===== config.mk =====
export PLATFORM = asap7
export DESIGN_NAME = mod_down_counter
export DESIGN_NICKNAME = d
export VERILOG_FILES = /design/src/rtl/mod_down_counter.sv
export SDC_FILE = /design/constraint.sdc
export NUM_CORES = 1
export LEC_CHECK = 0
export CORE_MARGIN = 2.5
export CORE_UTILIZATION = 35
export CORNER = TC
export CTS_CLUSTER_DIAMETER = 5
export DETAILED_ROUTE_END_ITERATION = 10
export DONT_BUFFER_PORTS = 1
export SYNTH_ARGS = -nofsm -noshare
export SYNTH_HDL_FRONTEND = slang
export SYNTH_SLANG_ARGS = --single-unit
export TNS_END_PERCENT = 20

===== constraint.sdc =====
# times in ps, capacitances in fF
create_clock -name clock -period 680 [get_ports clock]
set_input_delay 102 -clock clock [delete_from_list [all_inputs] [get_ports clock]]
set_output_delay 102 -clock clock [all_outputs]
set_load 5 [all_outputs]

===== src/rtl/mod_down_counter.sv =====
// Modulo-N synchronous down counter with borrow, parallel load and sticky done.
// Define CNT_WRAP_EN for free-running wrap; default build is one-shot.
module mod_down_counter #(
  parameter int MODULUS = 9,
  parameter int WIDTH   = 5
) (
  input  logic             clock,
  input  logic             clear,
  input  logic             preset,
  input  logic             load,
  input  logic [WIDTH-1:0] load_value,
  input  logic             in,
  output logic [WIDTH-1:0] q,
  output logic             zero,
  output logic             borrow,
  output logic             done
);

  localparam logic [WIDTH-1:0] MAX = WIDTH'(MODULUS - 1);

  typedef enum logic [1:0] {
    COUNTING,
    TERMINAL,
    EXPIRED
  } state_e;

  logic [WIDTH-1:0] count_q, count_d;
  logic             done_q, done_d;
  logic [WIDTH-1:0] load_sat;
  state_e           state;

  assign load_sat = (load_value > MAX) ? MAX : load_value;

  always_comb begin
    state = COUNTING;
    if (count_q == '0) begin
      state = done_q ? EXPIRED : TERMINAL;
    end
  end

  always_ff @(posedge clock) begin
    count_q <= count_d;
    done_q  <= done_q == done_d ? done_q : done_d;
  end

  always_comb begin
    count_d = count_q;
    done_d  = done_q;
`ifdef CNT_WRAP_EN
    // done is a one-cycle pulse marking the wrap edge
    done_d  = 1'b0;
`endif
    if (clear) begin
      count_d = '0;
      done_d  = 1'b0;
    end else if (preset) begin
      count_d = MAX;
      done_d  = 1'b0;
    end else if (load) begin
      count_d = load_sat;
      done_d  = 1'b0;
    end else if (in) begin
      unique case (state)
        COUNTING: begin
          count_d = count_q - 1'b1;
        end
        TERMINAL: begin
`ifdef CNT_WRAP_EN
          count_d = MAX;
`endif
          done_d  = 1'b1;
        end
        EXPIRED: begin
          done_d  = 1'b1;
        end
        default: begin
          count_d = '0;
        end
      endcase
    end
  end

  assign q      = count_q;
  assign zero   = (count_q == '0);
  assign borrow = zero & in & ~clear & ~preset & ~load;
  assign done   = done_q;

endmodule


Yosys cells after proc, flatten, opt, wreduce, memory -nomap -nowiden
Index checks and enable logic that the tools add are counted.
{"block": "totals", "word_cells": 37, "in_bits": 10, "ff_bits": 6}
{"block": "op_classes", "order_cmp": 1, "addsub": 1, "n_reduce_logical": 8, "n_mux": 12, "bitwise_logic": 7, "n_eq_ne": 5}
{"cell": "$mux W5", "n": 3}
{"cell": "$pmux W5 S2", "n": 1}
{"cell": "$gt A5 B4 Y1 const B", "n": 1}
{"cell": "$logic_not A5 Y1", "n": 1}
{"cell": "$mux W1", "n": 5}
{"cell": "$sub A5 B1 Y5 const B", "n": 1}
{"cell": "$and A1 B1 Y1", "n": 4}
{"cell": "$mux W2", "n": 2}
{"cell": "$mux W4", "n": 1}
{"cell": "$reduce_and A2 Y1", "n": 2}
{"cell": "$reduce_or A2 Y1", "n": 2}
{"cell": "$ne A3 B1 Y1 const B", "n": 1}
{"cell": "$not A1 Y1", "n": 3}
{"cell": "$reduce_bool A3 Y1", "n": 1}
{"cell": "$eq A2 B1 Y1 const B", "n": 1}
{"cell": "$eq A2 B2 Y1 const B", "n": 1}
{"cell": "$logic_not A2 Y1", "n": 1}
{"cell": "$ne A2 B1 Y1 const B", "n": 1}
{"cell": "$reduce_bool A2 Y1", "n": 1}
{"cell": "$eq A1 B1 Y1", "n": 1}

Logic depth before layout (Yosys ltp)
Gate-level depths: netlist (run 1).
{"block": "logic_depth", "word_depth": 10, "depth_mapped": 5}

Least setup slack after synthesis (run 1)
OpenSTA, ideal clock, no wires.
{"block": "synth_timing", "kind": "register to output", "startpoint": "reg count_q[0] (netlist: q[0])", "endpoint": "out borrow", "setup_slack_ps": 397.5, "required_ps": 578.0, "path_stages_with_launch": 3, "arrival_time_ps": 180.5, "path_cell_list": "DFFHQNx1 -> AND5x2 -> AND4x2"}
{"block": "synth_via", "elab_chain_len": 5}
{"item": "start, declared", "line": "27", "source": "logic [WIDTH-1:0] count_q, count_d;"}
{"item": "start signal, assigned", "line": "42", "source": "count_q <= count_d;"}
{"item": "$logic_not A5 Y1", "line": "84", "source": "assign zero = (count_q == '0);"}
{"item": "via zero", "line": "14", "source": "output logic zero,"}
{"item": "$and A1 B1 Y1 (4 in a row)", "line": "85", "source": "assign borrow = zero & in & ~clear & ~preset & ~load;"}
{"item": "end, declared", "line": "15", "source": "output logic borrow,"}
The timed path passes the listed nets, and every way through them passes these cells.

Final worst setup path (run 1)
Same ends and word-level chain as after synthesis.

==> out/qor.txt, run 1 <==
============================================================================
Post-route non-filler standard cell count                                 80
Fmax                                                               3.024 GHz
Worst IR Drop VDD                                                  0.8458 mV
Maximum level of the CTS H-tree                                            1
Number of gates resized after cts                                          0
Static Leakage                                                      4.482 nW
Mean post-synth cell area                                       0.1166 sq um
Number of instances in the synthesized netlist                            50
Most frequent cells in the layout                               11 x INVx1_ASAP7_75t_R, 6 x DFFHQNx1_ASAP7_75t_R, 5 x AND3x1_ASAP7_75t_R, 5 x AO21x1_ASAP7_75t_R, 4 x NOR2x1_ASAP7_75t_R
Die height                                                          9.082 um
Gpl congestion                                                        0.4870
Power density relative to cell area                             3983 nW/um^2
M4 wire length                                                         27 um
Max Transition Viols Final                                                 0
Critical Path Source                                            q[0]$_SDFFE_PP0P_
Unrepaired setup endpoints after global routing                           no
Number of buffers inserted during clock tree synthesis                     3
Starting Density                                                      38.61%
Clock tree from TritonCTS                                              built
Hold-fix buffers at CTS                                                    0
Setup total negative slack                                              0 ps
Detail Placement HPWL                                               130.9 um
Remaining max-slew budget at the tightest pin                         77.22%
Proportion of synthesized chip area in sequential cells               30.00%
Crit path arrival time                                                229 ps
Final cycle utilization of the critical path                          48.63%
Number of standard-cell rows in the floorplan                             14
Total setup buffers inserted after CTS                                     0
Total wirelength of the detailed-routed design                        152 um
Routed via count                                                         454
Clock tree buffer depth                                                    2
Worst-case reg-to-reg path depth                                           4
Fin nets                                                                  64
Slowest cell on the critical path                               DFFHQNx1_ASAP7_75t_R
Distinct cells, synth                                                     20
Number of buffers and inverters on the critical path                       0
Insertion delay to the later sink of the worst-skew pair               36 ps
Largest stage delay on the critical path                               73 ps
Max-cap viol count                                                         0
Share of the synthesized area in the top cell type                    30.00%
Drt via density                                                        5.675
Warnings from Yosys                                                        1
Placed cells                                                              77
Hold WS                                                             59.53 ps
Remaining antenna violation count after routing                            0
Antenna fix cells                                                          0
Maximum fanout count along the critical path                               7
Total nets after synthesis                                                60
Levels on crit path                                                        2
Detailed-router iteration count before antenna repair                      2
Startpoint of the worst hold path                                      clear
Status                                                             completed
Buffers on Ports                                                           0
Routed M3 length                                                       56 um
Fin crit period                                                     330.7 ps
Pin count of the biggest net entering global routing                       8
Root buffer cell                                                BUFx2_ASAP7_75t_R
Reg2reg setup slack                                                   434 ps
Worst R2R Start                                                 q[0]$_SDFFE_PP0P_
Clock-pin slew on the worst setup and hold paths                       13 ps
Post-layout utilization of the core                                   44.50%
WS Path Type                                                    flop to output port
TritonCTS Sinks                                                            6
Endpoints failing setup                                                    0
Count of endpoints failing hold in the final timing report                 0
1st-iter DRT viols                                                        12
Worst setup slack after layout                                      349.3 ps
Cell breakdown of the critical path                             AND5x2, AND4x2
Worst Path Required                                                   578 ps
Kind of end point of the critical path                           output port
Number of flip-flops and latches in the synthesized netlist                6
Area grow syn2layout                                                  15.25%
Floorplan die width                                                 9.082 um
Die area                                                         82.48 sq um
Boundary pin count                                                        18
Worst setup slack after placement                                   389.9 ps
Most common library cell in the layout ignoring fill and taps   INVx1_ASAP7_75t_R
Critical path launch point type                                         flop
Number of remaining DRC errors                                             0
Worst clock skew                                                    1.707 ps
Length of routed wiring on M2                                          45 um
Share of layout cells above drive strength 1                          17.31%
Total global routing overflow                                              0
Kind of cell adding the most delay to the critical path         simple AND/OR/NAND/NOR gates
Via count of the first global-routing pass                               468
Most area-consuming cells after synthesis                       DFFHQNx1_ASAP7_75t_R 30%, INVx1_ASAP7_75t_R 8.3%, AND3x1_ASAP7_75t_R 7.5%
Measured slew at the worst slew-check pin                           72.88 ps
Number of cells traversed by the worst hold path                           1
All-Layer GR Usage                                                    2.282%
Type of the most critical hold path                             primary input to flop
Leading area contributor after synthesis                        DFFHQNx1_ASAP7_75t_R
Post-synth design cell area                                      5.832 sq um
Global-route wire length before repair                                220 um
Area of the core region                                          15.10 sq um
Wire per inst                                                       1.900 um
============================================================================
## routing by layer
metal / track usage [%] / share of wire, % / up-vias
M5: 1.703 / 14 / 0
M1: - / - / 183
M2: 3.486 / 30 / 224
M6: 0 / 0 / 0
M4: 2.857 / 18 / 16
M3: 3.544 / 37 / 31
M7: 0 / 0 / -
## cell families (layout without fill, tap and decap cells)
group / after synthesis / in the layout / share of synthesized area [%]
DFF: 6 / 6 / 30.00
buffers and inverters: 12 / 14 / 10.75
and+or+nand+nor: 20 / 20 / 36.75
AOI/OAI and AO/OA: 12 / 12 / 22.50
## through the flow
stage | power, W | cell area [sq um]
final | 0.00002677 | 6.721
after global routing | 0.00002754 | 6.721
after CTS | 0.00002685 | 6.721
after detailed placement | 0.00001879 | 6.503
after global placement | 0.00001877 | 6.503
after floorplan | 0.00001858 | 5.832
## synth_stat cells (all sizes together)
library cell / count
NOR3: 1
AND5: 1
AOI211: 1
NOR2: 4
AND3: 6
AO21: 5
OA21: 2
BUF: 1
AO221: 1
INV: 11
NAND2: 1
OR5: 1
OR2: 1
DFFHQN: 6
AND4: 1
OR3: 1
OR4: 3
AO32: 2
AOI21: 1
## sequential cells by signal, summed over array words and instances, names as in the netlist
register,cells
done,1
q,5
## worst paths after layout
check | to
max | borrow
min | q[3]$_SDFFE_PP0P_
max reg2reg | q[0]$_SDFFE_PP0P_
min reg2reg | q[2]$_SDFFE_PP0P_
## where the power goes
group	internal, W	total, W	switching [W]
logic	0.00000278	0.00000671	0.00000393
registers	0.0000111	0.0000118	0.000000661
clock network	0.00000448	0.00000830	0.00000382
## cell type report
class	instances	area, sq um
well taps	28	0.8165
clock buffers	3	0.2187
multi-input cells	32	3.455
fillers	94	8.384
inverters	11	0.4811
flip-flops and latches	6	1.750
No activity file was read; power rests on OpenSTA's default activity.
==> inputs of run 2 (changes only) <==
- clock period: 680 -> 291 ps (I/O delays scaled with it)
==> run 2 against run 1 <==
Effect of this change:
- hold slack lost 47 ps
- total power grew 130%
- final area is 1.1% higher
- sequential power increased by 130%
- global-route usage rose by 0.16 points
- non-clock buffer count up 1
- critical path type unchanged
- highest routed layer unchanged
==> out/qor.txt, run 2 (synthesized netlist as in run 1, its figures left out) <==
============================================================================
Antenna fix cells                                                          0
Die area                                                         82.48 sq um
Detail Placement HPWL                                               127.2 um
Number of cells traversed by the worst hold path                           2
Area grow syn2layout                                                  16.50%
Max-cap viol count                                                         0
Insertion delay to the later sink of the worst-skew pair               36 ps
Root buffer cell                                                BUFx2_ASAP7_75t_R
Share of layout cells above drive strength 1                          18.87%
Pin count of the biggest net entering global routing                       8
Maximum level of the CTS H-tree                                            1
Unrepaired setup endpoints after global routing                           no
Length of routed wiring on M2                                          47 um
Fmax                                                               3.640 GHz
Wire per inst                                                       1.901 um
Global-route wire length before repair                                231 um
Endpoints failing setup                                                    0
Slowest cell on the critical path                               DFFHQNx1_ASAP7_75t_R
Final cycle utilization of the critical path                          94.40%
Routed via count                                                         464
TritonCTS Sinks                                                            6
Kind of end point of the critical path                           output port
Starting Density                                                      38.61%
Detailed-router iteration count before antenna repair                      2
Most common library cell in the layout ignoring fill and taps   INVx1_ASAP7_75t_R
Setup total negative slack                                              0 ps
Die height                                                          9.082 um
Buffers on Ports                                                           0
Fin nets                                                                  65
Area of the core region                                          15.10 sq um
Worst clock skew                                                    1.817 ps
Filler Cell Count                                                         77
Boundary pin count                                                        18
Cell breakdown of the critical path                             AND5x2, AND4x2
Routed M3 length                                                       55 um
Static Leakage                                                      4.550 nW
Placed Instance Area                                             6.503 sq um
Clock-pin slew on the worst setup and hold paths                       13 ps
Total wirelength of the detailed-routed design                        154 um
Largest register FFs                                                       5
Clock tree buffer depth                                                    2
Maximum fanout count along the critical path                               7
Via count of the first global-routing pass                               439
Type of the most critical hold path                             primary input to flop
Design area                                                      6.794 sq um
Worst IR Drop VDD                                                   1.789 mV
Crit path arrival time                                                231 ps
Max Transition Viols Final                                                 0
Highest metal used                                                        M5
Clock tree from TritonCTS                                              built
Power density relative to cell area                             9233 nW/um^2
WS Path Type                                                    flop to output port
Number of remaining DRC errors                                             0
Worst-case reg-to-reg path depth                                           4
Number of buffers inserted during clock tree synthesis                     3
Fin crit period                                                     274.7 ps
All-Layer GR Usage                                                    2.440%
Total global routing overflow                                              0
Number of standard-cell rows in the floorplan                             14
Drt via density                                                        5.728
Gpl congestion                                                        0.4830
M4 wire length                                                         28 um
Measured slew at the worst slew-check pin                           73.10 ps
Most frequent cells in the layout                               11 x INVx1_ASAP7_75t_R, 6 x DFFHQNx1_ASAP7_75t_R, 5 x AND3x1_ASAP7_75t_R, 5 x AO21x1_ASAP7_75t_R
Largest stage delay on the critical path                               75 ps
Status                                                             completed
Count of endpoints failing hold in the final timing report                 0
1st-iter DRT viols                                                        28
Worst Path Required                                                   247 ps
Number of gates resized after cts                                          0
Critical path launch point type                                         flop
Remaining max-slew budget at the tightest pin                         77.16%
Remaining antenna violation count after routing                            0
Floorplan die width                                                 9.082 um
============================================================================
run 2: cell types whose count changed in the layout (fill, tap and decap cells not counted):
cell and delta:
BUFx2_ASAP7_75t_R +1
run 2: critical path: cells and delay by family, from the launching register on:
| family | cells | cell delay, ps |
|---|---|---|
| simple gates | 2 | 118 |
| flops | 1 | 75 |
run 2: repair_timing:
action | 4_1_cts | 5_1_grt
hold endpoints to repair | 1 | 0
hold buffers | 1 | 0
setup endpoints to repair | 0 | 0
setup buffers | 0 | 0
run 2: stage by stage:
stage / hold WS (ps) / utilization, % / total power, W / setup WS, ps / instances
3_3_place_gp: 41.01 / 43.05 / 0.00004388 / 42.70 / 77
6_report: 12.95 / 44.98 / 0.00006273 / 16.30 / 81
4_1_cts: 12.29 / 44.98 / 0.00006351 / 13.77 / 81
3_5_place_dp: 40.57 / 43.05 / 0.00004382 / 40.74 / 77
2_1_floorplan: 39.34 / - / 0.00004342 / 47.08 / 50
5_1_grt: 10.93 / 44.98 / 0.00006568 / 8.368 / 81
run 2: where the power goes:
part	switching, W	internal [W]
combinational	0.00000918	0.00000668
clock	0.00000891	0.0000105
sequential	0.00000156	0.0000259
run 2: final timing paths:
check	startpoint	endpoint	slack, ps
max	q[0]$_SDFFE_PP0P_	borrow	16
min	load	q[4]$_SDFFE_PP0P_	13
max reg2reg	q[0]$_SDFFE_PP0P_	q[0]$_SDFFE_PP0P_	45
min reg2reg	q[4]$_SDFFE_PP0P_	q[4]$_SDFFE_PP0P_	76
run 2: cell type report:
type                            count  area [sq um]  area share (%)
Timing Repair Buffer                1       0.07290           1.073
Tap cell                           28        0.8165           12.02
Inverter                           11        0.4811           7.082
Clock buffer                        3        0.2187           3.219
Multi-Input combinational cell     32         3.455           50.86
Sequential cell                     6         1.750           25.75
run 2: routing by layer:
| layer | global-route usage [%] | up-vias |
|---|---|---|
| M4 | 2.755 | 18 |
| M3 | 3.505 | 39 |
| M6 | 0 | 0 |
| M1 | - | 185 |
| M2 | 4.010 | 222 |
| M7 | 0 | - |
| M5 | 2.167 | 0 |
==> inputs of run 3 (changes only) <==
- CORE_AREA: unset -> 2.5 2.5 6.6 6.8
- CORE_MARGIN: 2.5 -> unset
- CORE_UTILIZATION: 35 -> unset
- DIE_AREA: unset -> 0 0 9.1 9.3
- SKIP_CTS_REPAIR_TIMING: unset -> 1
==> run 3 against run 2 <==
Effect of this change:
- combinational power increased by 4%
- clock skew shrank 0.22 ps
- via count did not move
- routed wire length grew 2.6%
- global-route usage barely moved
- hold slack improved by 0.36 ps
- largest cell class unchanged
- critical path type unchanged
==> out/qor.txt, run 3 (synthesized netlist as in run 1, its figures left out) <==
============================================================================
Status                                                             completed
Buffers on Ports                                                           0
Via count of the first global-routing pass                               452
Boundary pin count                                                        18
Total global routing overflow                                              0
Design area                                                      6.940 sq um
Maximum fanout count along the critical path                               6
M4 wire length                                                         32 um
Maximum level of the CTS H-tree                                            1
Root buffer cell                                                BUFx2_ASAP7_75t_R
Wire per inst                                                       1.881 um
Detailed-router iteration count before antenna repair                      2
Placed Instance Area                                             6.648 sq um
Number of remaining DRC errors                                             0
Type of the most critical hold path                             primary input to flop
Critical path launch point type                                         flop
Most common library cell in the layout ignoring fill and taps   INVx1_ASAP7_75t_R
Setup total negative slack                                              0 ps
Starting Density                                                      35.56%
Power density relative to cell area                             9060 nW/um^2
Worst Path Required                                                   247 ps
Number of buffers inserted during clock tree synthesis                     3
Fin nets                                                                  66
Cell breakdown of the critical path                             AND5x2, AND4x2
Fin crit period                                                     266.0 ps
Largest register FFs                                                       5
Die height                                                          9.300 um
Pin count of the biggest net entering global routing                       8
Length of routed wiring on M2                                          49 um
Routed M3 length                                                       64 um
Worst IR Drop VDD                                                   2.369 mV
Post-layout utilization of the core                                   42.31%
Slowest cell on the critical path                               DFFHQNx1_ASAP7_75t_R
Floorplan die width                                                 9.100 um
Global-route wire length before repair                                235 um
Fmax                                                               3.759 GHz
Number of buffers and inverters on the critical path                       0
Kind of end point of the critical path                           output port
Final cycle utilization of the critical path                          91.41%
All-Layer GR Usage                                                    2.404%
Remaining max-slew budget at the tightest pin                         77.21%
Area of the core region                                          16.40 sq um
Clock tree buffer depth                                                    2
Gpl congestion                                                        0.4726
Worst clock skew                                                    1.594 ps
Drt via density                                                        5.524
Routed via count                                                         464
Clock-pin slew on the worst setup and hold paths                       13 ps
Max Transition Viols Final                                                 0
Insertion delay to the later sink of the worst-skew pair               36 ps
Share of layout cells above drive strength 1                          20.37%
Kind of cell adding the most delay to the critical path         simple AND/OR/NAND/NOR gates
Endpoints failing setup                                                    0
Max-cap viol count                                                         0
Crit path arrival time                                                222 ps
Number of standard-cell rows in the floorplan                             15
TritonCTS Sinks                                                            6
Die area                                                         84.63 sq um
Area grow syn2layout                                                  19.00%
Static Leakage                                                      4.725 nW
Count of endpoints failing hold in the final timing report                 0
1st-iter DRT viols                                                         9
WS Path Type                                                    flop to output port
Clock tree from TritonCTS                                              built
Total wirelength of the detailed-routed design                        158 um
Antenna fix cells                                                          0
Detail Placement HPWL                                               135.6 um
Most frequent cells in the layout                               11 x INVx1_ASAP7_75t_R, 6 x DFFHQNx1_ASAP7_75t_R, 5 x AND3x1_ASAP7_75t_R, 5 x AO21x1_ASAP7_75t_R
Measured slew at the worst slew-check pin                           72.91 ps
Unrepaired setup endpoints after global routing                           no
Remaining antenna violation count after routing                            0
Largest stage delay on the critical path                               68 ps
============================================================================
## run 3: worst register-to-register path, stage by stage (launching register included)
cell and delay, ps:
DFFHQNx1_ASAP7_75t_R 68, AND5x2_ASAP7_75t_R 62, OA21x2_ASAP7_75t_R 43, AO221x1_ASAP7_75t_R 28, AND3x2_ASAP7_75t_R 27
## run 3: power by group
part | total [W] | switching [W] | internal [W]
registers | 0.0000271 | 0.00000117 | 0.0000260
logic | 0.0000166 | 0.00000967 | 0.00000695
clock network | 0.0000191 | 0.00000869 | 0.0000104
total | 0.0000629 | 0.0000195 | 0.0000433
## run 3: final timing paths
path | start | to | slack (ps) | cells after the start
hold reg to reg | q[2]$_SDFFE_PP0P_ | q[2]$_SDFFE_PP0P_ | 75 | 2
setup reg to reg | q[3]$_SDFFE_PP0P_ | q[0]$_SDFFE_PP0P_ | 51 | 4
setup / recovery | q[3]$_SDFFE_PP0P_ | borrow | 25 | 2
hold / removal | load | q[4]$_SDFFE_PP0P_ | 13 | 2
## run 3: stage by stage
stage          hold WS, ps  setup slack [ps]    power, W  std cells
2_1_floorplan        39.34             47.08  0.00004342         50
4_1_cts            -0.1319             22.47  0.00006330         83
3_3_place_gp         40.07             48.85  0.00004424         80
3_5_place_dp         40.12             45.41  0.00004436         80
6_report             13.31             25.00  0.00006288         84
5_1_grt              13.12             18.77  0.00006497         84
## run 3: metal layers
layer  track usage (%)  part of all wire (%)  up-vias
M7                   0                     0        -
M6                   0                     0        0
M5               1.291                   7.0        0
M4               3.176                    20       12
M3               3.897                    41       28
M2               3.790                    31      237
M1                   -                     -      187
## run 3: layout make-up
| type | count | area, sq um |
|---|---|---|
| multi-input cells | 32 | 3.455 |
| fillers | 93 | 9.462 |
| clock buffers | 3 | 0.2187 |
| flip-flops and latches | 6 | 1.750 |
| repair buffers | 2 | 0.1604 |
| inverters | 11 | 0.4811 |
| well taps | 30 | 0.8748 |
